--- config.mk ---
export PLATFORM = ihp-sg13g2
export DESIGN_NAME = fetch_ctrl
export DESIGN_NICKNAME = d
export VERILOG_FILES = /design/src/rtl/fetch_ctrl.sv
export SDC_FILE = /design/constraint.sdc
export NUM_CORES = 1
export LEC_CHECK = 0
export CELL_PAD_IN_SITES_DETAIL_PLACEMENT = 1
export CELL_PAD_IN_SITES_GLOBAL_PLACEMENT = 1
export CORE_MARGIN = 20
export CORE_UTILIZATION = 40
export DETAILED_ROUTE_END_ITERATION = 8
export DONT_BUFFER_PORTS = 1
export GPL_ROUTABILITY_DRIVEN = 1
export PLACE_DENSITY = 0.78
export SKIP_LAST_GASP = 1
export SLEW_MARGIN = 40
export SYNTH_ARGS = -nofsm -noshare
export SYNTH_HDL_FRONTEND = slang
export SYNTH_SLANG_ARGS = --single-unit
--- constraint.sdc ---
create_clock -name clk -period 1.7 [get_ports clk]
set_input_delay 0.17 -clock clk [delete_from_list [all_inputs] [get_ports clk]]
set_output_delay 0.17 -clock clk [all_outputs]
set_load 0.1 [all_outputs]
--- src/rtl/fetch_ctrl.sv ---
// Instruction fetch controller: single outstanding request, one-entry skid
// buffer, delayed-branch redirect handling with wrong-path kill.
module fetch_ctrl (
  input  logic        clk,
  input  logic        reset,
  input  logic        stall,
  input  logic        redir_valid,
  input  logic [31:0] redir_pc,
  output logic        im_req,
  output logic [31:0] im_addr,
  input  logic        im_ack,
  input  logic [31:0] im_rdata,
  output logic        if_valid,
  output logic [31:0] if_pc,
  output logic [31:0] if_instr,
  output logic        pc_align_err
);

  localparam logic [31:0] RESET_PC = 32'h0000_3000;

  typedef enum logic [1:0] {IDLE, BUSY, SKID} state_e;

  state_e      state_q, state_d;
  logic [31:0] pc_q, pc_d;
  logic        im_req_q, im_req_d;
  logic        if_valid_q, if_valid_d;
  logic [31:0] if_pc_q, if_pc_d;
  logic [31:0] if_instr_q, if_instr_d;
  logic [31:0] skid_pc_q, skid_pc_d;
  logic [31:0] skid_instr_q, skid_instr_d;
  logic        pend_q, pend_d;
  logic [31:0] pend_pc_q, pend_pc_d;
  logic        kill_q, kill_d;
  logic        align_err_q, align_err_d;

  logic [31:0] tgt;
  logic [31:0] nxt;

  always_comb begin
    tgt          = {redir_pc[31:2], 2'b00};
    nxt          = pend_q ? pend_pc_q : pc_q + 32'd4;
    state_d      = state_q;
    pc_d         = pc_q;
    if_valid_d   = if_valid_q;
    if_pc_d      = if_pc_q;
    if_instr_d   = if_instr_q;
    skid_pc_d    = skid_pc_q;
    skid_instr_d = skid_instr_q;
    pend_d       = pend_q;
    pend_pc_d    = pend_pc_q;
    kill_d       = kill_q;
    align_err_d  = redir_valid && (redir_pc[1:0] != 2'b00);

    case (state_q)
      IDLE: begin
        state_d = BUSY;
        if (!stall) if_valid_d = 1'b0;
      end
      BUSY: begin
        if (redir_valid && if_valid_q) begin
          // Delay slot is leaving if_* now, so the outstanding fetch is wrong-path.
          if_valid_d = 1'b0;
          if (im_ack) begin
            pc_d   = tgt;
            pend_d = 1'b0;
            kill_d = 1'b0;
          end else begin
            pend_d    = 1'b1;
            pend_pc_d = tgt;
            kill_d    = 1'b1;
          end
        end else if (im_ack && kill_q) begin
          pc_d   = redir_valid ? tgt : nxt;
          pend_d = 1'b0;
          kill_d = 1'b0;
          if (!stall) if_valid_d = 1'b0;
        end else if (im_ack) begin
          if (!if_valid_q || !stall) begin
            if_valid_d = 1'b1;
            if_pc_d    = pc_q;
            if_instr_d = im_rdata;
          end else begin
            skid_pc_d    = pc_q;
            skid_instr_d = im_rdata;
            state_d      = SKID;
          end
          pc_d   = redir_valid ? tgt : nxt;
          pend_d = 1'b0;
        end else begin
          if (redir_valid) begin
            pend_d    = 1'b1;
            pend_pc_d = tgt;
          end
          if (!stall) if_valid_d = 1'b0;
        end
      end
      SKID: begin
        if (redir_valid) begin
          if_valid_d = 1'b0;
          pc_d       = tgt;
          pend_d     = 1'b0;
          kill_d     = 1'b0;
          state_d    = BUSY;
        end else if (!stall) begin
          if_valid_d = 1'b1;
          if_pc_d    = skid_pc_q;
          if_instr_d = skid_instr_q;
          state_d    = BUSY;
        end
      end
      default: state_d = IDLE;
    endcase

    im_req_d = (state_d == BUSY);
  end

  always_ff @(posedge clk or negedge reset) begin
    if (!reset) begin
      state_q      <= IDLE;
      pc_q         <= RESET_PC;
      im_req_q     <= 1'b0;
      if_valid_q   <= 1'b0;
      if_pc_q      <= '0;
      if_instr_q   <= '0;
      skid_pc_q    <= '0;
      skid_instr_q <= '0;
      pend_q       <= 1'b0;
      pend_pc_q    <= '0;
      kill_q       <= 1'b0;
      align_err_q  <= 1'b0;
    end else begin
      state_q      <= state_d;
      pc_q         <= pc_d;
      im_req_q     <= im_req_d;
      if_valid_q   <= if_valid_d;
      if_pc_q      <= if_pc_d;
      if_instr_q   <= if_instr_d;
      skid_pc_q    <= skid_pc_d;
      skid_instr_q <= skid_instr_d;
      pend_q       <= pend_d;
      pend_pc_q    <= pend_pc_d;
      kill_q       <= kill_d;
      align_err_q  <= align_err_d;
    end
  end

  assign im_req       = im_req_q;
  assign im_addr      = pc_q;
  assign if_valid     = if_valid_q;
  assign if_pc        = if_pc_q;
  assign if_instr     = if_instr_q;
  assign pc_align_err = align_err_q;

endmodule

## Yosys cells after proc, flatten, opt, wreduce, memory -nomap -nowiden

Cells that the tools add are included.

| word-level totals | value |
|---|---|
| flip-flop bits (word level) | 199 |
| input port bits | 69 |
| word-level logic and storage cells | 104 |
| output and inout port bits | 99 |

| operators by class | value |
|---|---|
| $add $sub $neg | 1 |
| reduce and logical (&&, ||, !) cells | 18 |
| bitwise gates (word level) | 3 |
| muxes and demuxes | 51 |
| equality and inequality tests | 19 |

Operators by type and width:

| kind | number |
|---|---|
| $mux W32 | 23 |
| $pmux W32 S2 | 3 |
| $add A32 B3 Y32 const B | 1 |
| $ne A2 B2 Y1 const B | 9 |
| $mux W1 | 15 |
| $mux W2 | 6 |
| $ne A3 B3 Y1 const B | 4 |
| $ne A5 B5 Y1 const B | 2 |
| $reduce_and A5 Y1 | 2 |
| $reduce_and A3 Y1 | 3 |
| $reduce_and A7 Y1 | 1 |
| $pmux W2 S3 | 1 |
| $reduce_bool A2 Y1 | 3 |
| $eq A2 B1 Y1 const B | 2 |
| $pmux W1 S2 | 2 |
| $reduce_and A4 Y1 | 1 |
| $logic_and A1 B1 Y1 | 3 |
| $not A1 Y1 | 3 |
| $pmux W1 S3 | 1 |
| $reduce_bool A3 Y1 | 1 |
| $eq A2 B2 Y1 const B | 1 |
| $logic_not A1 Y1 | 2 |
| $logic_not A2 Y1 | 1 |
| $ne A2 B1 Y1 const B | 1 |
| $logic_or A1 B1 Y1 | 1 |

## Longest topological paths before layout

| depth | value |
|---|---|
| depth in word-level cells | 8 |
| gate-level depth with buffers | 9 |

## Least setup slack after synthesis

Ideal clock, no wire load.

| path | value |
|---|---|
| kind | flip-flop to flip-flop |
| start | register pc_q[3], in the netlist im_addr[3] |
| end | register pc_q[23], in the netlist im_addr[23] |
| setup slack | 0.021 ns |
| arrival | 1.557 ns |
| data required time | 1.579 ns |
| setup time | 0.121 ns |
| stages on the path, launching flop included | 10 |
| path through | dfrbpq_1 > buf_8 > nand4_1 > buf_2 > nor3_1 > buf_4 > nand3_1 > buf_2 > or4_2 > nand4_1 |

| between the ends | value |
|---|---|
| longest elaborated chain between the ends | 7 |

RTL lines:

| element | line | text |
|---|---|---|
| start, declared | 24 | `logic [31:0] pc_q, pc_d;` |
| start signal, assigned | 133 | `pc_q <= pc_d;` |
| $add A32 B3 Y32 * | 41 | `nxt = pend_q ? pend_pc_q : pc_q + 32'd4;` |
| $mux W32 * | 41 |  |
| $mux W32 * | 73, 87 |  |
| $mux W32 | 77 | `end else if (im_ack) begin` |
| $mux W32 * | 72 | `end else if (im_ack && kill_q) begin` |
| $mux W32 * | 60 | `if (redir_valid && if_valid_q) begin` |
| $pmux W32 S2 * | 54 | `case (state_q)` |

Every way passes the cells marked *; elsewhere a longest branch is shown, timed or not. The select of a mux whose other input is x is not followed.
A chain may end at the register's enable or synchronous reset.

## Worst setup path after layout

| path | value |
|---|---|
| start | register state_q[1] |
| end | register if_instr_q[19], in the netlist if_instr[19] |

| between the ends | value |
|---|---|
| longest elaborated chain between the ends | 3 |
| elaborated cells between the ends (all ways) | 11 |

RTL lines:

| element | line | text |
|---|---|---|
| start, declared | 23 | `state_e state_q, state_d;` |
| start signal, assigned | 132 | `state_q <= state_d;` |
| $eq A2 B1 Y1 / $eq A2 B2 Y1 (equally long branches) | 54 |  |
| $ne A2 B2 Y1 (no line) / $reduce_bool A2 Y1 (equally long branches) | -- |  |
| $reduce_and A7 Y1 (no line) | -- |  |
| end signal, assigned | 137 | `if_instr_q <= if_instr_d;` |
| end, declared | 28 | `logic [31:0] if_instr_q, if_instr_d;` |

Parallel ways exist; a longest one is shown, timed or not.

==> summary.txt <==
CTS tree -> done
IO buf count -> 0
Yosys top cell area share -> 55.4%
Cell type with the largest total area after synthesis -> dfrbpq_1
Largest buffer count on any clock path -> 3
Share of power burned in registers -> 55.5%
Leakage -> 1.38 uW
Final hold slack -> -46.4 ps
Busiest grt layer -> Metal2
Max cap viols -> 0
Initial antenna violation count -> 0
CP startpoint kind -> register
Multi-input logic area -> 6650 um^2
Initial Util -> 41.0%
Syn avg cell area -> 20.5 um^2
Metal4 WL -> 667 um
Clock skew -> 11.1 ps
Tap cells -> 0
Slack of the critical path -> 189 ps
Final wirelength -> 40.7 mm
Via count -> 6901
Cell Area, Synth -> 16800 um^2
Metal3 wire len -> 19.0 mm
Ys Warns -> 1
Num CTS Buffers -> 49
Utilization after layout -> 49.1%
I/O pins -> 168
Antenna Violating Nets Remaining -> 0
Die Y -> 245 um
Fmax -> 662 MHz
Minimum clock period after layout -> 1510 ps
Fillers -> 2498
Worst rel slew slack -> 76.2%
Clock group share of total power -> 20.9%
First-pass GRT wire length -> 60.7 mm
Internal power -> 13100 uW
Pre-CTS setup slack -> 222 ps
First drt pass iteration count -> 4
Iteration-0 DRC Markers -> 356
Sequential fraction of the synthesis area -> 55.4%
Seq. cell area -> 9310 um^2
H-tree depth -> 5
Placed cell area -> 17300 um^2
Routed len/inst -> 39.9 um
Failing checks -> hold timing, fanout limit
CP arrival -> 1760 ps
Setup Viol. Count Final -> 0
Nets -> 1089
Die Wd -> 245 um
Total grt overflow -> 0
Final Hold Viols -> 25
Clock Pin Slew Worst Setup and Hold Paths -> 30 ps
Netlist cell types -> 35
Share of cells above drive strength 1 -> 8.73%
Final setup TNS -> 0 ps
GPL Wtd Cong -> 0.561
CP Capture Type -> register
Kind of critical path -> reg -> reg
Final period util -> 88.9%
Root buf cell -> buf_8
Via-to-Cell Ratio -> 6.77
Clock Sink Count -> 190
GR Util All Layers -> 8.90%
RSZ-0062 raised after global routing -> no
Post-CTS Resized -> 0
HPWL Detailed -> 28.1 mm
Die ar. -> 60000 um^2
Synth area leaders -> dfrbpq_1, mux2_1, a21oi_1
Max-slew violations -> 0
Cell Count Post-Placement -> 887
Switching share of power -> 35.6%
Sw Pwr -> 7220 uW
Number of synthesized register bits -> 190
Data required, critical path -> 1950 ps
Slew @ Worst Pin -> 597 ps
Drt drc -> 0
Leading cell types in the layout, fill and taps excluded -> dfrbpq_1, mux2_1, buf_1
Placeable Area -> 41000 um^2
Layout Cells excl Fill -> 1020
Max FO, Critical Path -> 8
Most common cell after layout, fill and taps aside -> dfrbpq_1
Worst-Skew Late Latency -> 380 ps
Peak VDD IR -> 28000 uV
Logic pwr share -> 23.6%
Min-delay worst type -> in -> async
N_diodes -> 0
Global-route Metal4 utilization -> 0%
Max-fanout violation count -> 1
Vias in the first global route -> 7480
Metal2 WL -> 21.1 mm
Area Overhead vs Synth -> 19.7%
GR Util Metal2 -> 21.4%
P per Cell Area -> 1010 nW/um^2
Cells after synthesis -> 821
Cell area after layout -> 20100 um^2
Outcome -> finished, violations left
Largest net degree at the start of global routing -> 191
GRT Metal3 Usage -> 14.9%
Rows -> 53
-- power groups by stage --
stage                     combinational, uW  sequential [uW]  clock [uW]
after global placement                 4530            11300           0
after floorplan                        2250            12500           0
after global routing                   5140            11500        4470
final                                  4790            11300        4250
after CTS                              4790            11300        4240
after detailed placement               4620            11300           0
-- worst max-delay path, stage by stage, from the launching register on --
cell	delay, ps
dfrbpq_1	240
nor2b_1	250
buf_2	190
buf_2	180
buf_2	180
mux2_1	200
mux2_1	130
-- cell families (layout without fill, tap and decap cells) --
logic type,count (synthesis),in the layout,share of synthesized area (%)
AOI/OAI and AO/OA,134,134,8.03
xor gates and xnor gates,11,11,0.950
buffers and inverters,100,296,5.02
DFF,190,190,55.4
muxes,180,180,19.4
other,1,4,0.0432
and+or+nand+nor,205,205,11.1
-- final timing paths --
path	startpoint	endpoint	slack, ps	cells after the start
setup / recovery	state_q[1]$_DFF_PN0_	if_instr[19]$_DFFE_PN0P_	190	6
hold / removal	reset	if_instr[17]$_DFFE_PN0P_	-50	0
setup reg to reg	state_q[1]$_DFF_PN0_	if_instr[19]$_DFFE_PN0P_	190	6
hold reg to reg	if_pc[23]$_DFFE_PN0P_	if_pc[23]$_DFFE_PN0P_	310	2
max in group asynchronous	reset	im_addr[5]$_DFFE_PN0P_	1570	0
min in group clk	im_rdata[2]	if_instr[2]$_DFFE_PN0P_	20	2
-- state kept, by name (all words and copies together), names as in the netlist, 2 cells and up --
register,flops
if_instr,32
skid_instr_q,32
if_pc,30
im_addr,30
pend_pc_q,30
skid_pc_q,30
state_q,2
-- routing by layer --
layer | part of all wire (%) | vias to the layer above
Metal5 | 0 | -
Metal4 | 1.6 | 0
Metal3 | 47 | 91
Metal2 | 52 | 3375
Metal1 | - | 3435
-- cell usage after synthesis, drive strengths merged --
| cell | count |
|---|---|
| dfrbpq | 190 |
| mux2 | 180 |
| buf | 78 |
| a21oi | 58 |
| nand2 | 46 |
| o21ai | 41 |
| nor2 | 38 |
| nand3 | 30 |
| inv | 22 |
| nand4 | 15 |
| nor3 | 15 |
| a21o | 13 |
| a221oi | 13 |
| nor2b | 12 |
| and3 | 11 |
| nand2b | 10 |
| a22oi | 9 |
| nand3b | 8 |
| and2 | 7 |
| xnor2 | 6 |
| xor2 | 5 |
| nor4 | 4 |
| or2 | 4 |
| or4 | 3 |
| or3 | 2 |
| tielo | 1 |
-- area by class of cell --
| class | count | share of cell area (%) |
|---|---|---|
| sequential | 190 | 46.3 |
| multi-input combinational | 530 | 33.1 |
| timing repair buffer | 223 | 12.4 |
| clock buffer | 49 | 7.48 |
| inverter | 22 | 0.595 |
| tie | 4 | 0.144 |
| clock inverter | 2 | 0.0541 |
-- repair_timing --
action | CTS | global route
setup buffers | 0 | 0
hold endpoints to repair | 87 | 15
hold buffers | 67 | 15
-- through the flow --
| stage | power (uW) | hold slack [ps] |
|---|---|---|
| final | 20300 | -46.4 |
| after global routing | 21100 | 0.333 |
| after global placement | 15800 | 273 |
| after detailed placement | 15900 | 280 |
| after CTS | 20300 | 0.955 |
| after floorplan | 14800 | 251 |
(Power assumes the default switching activity.)
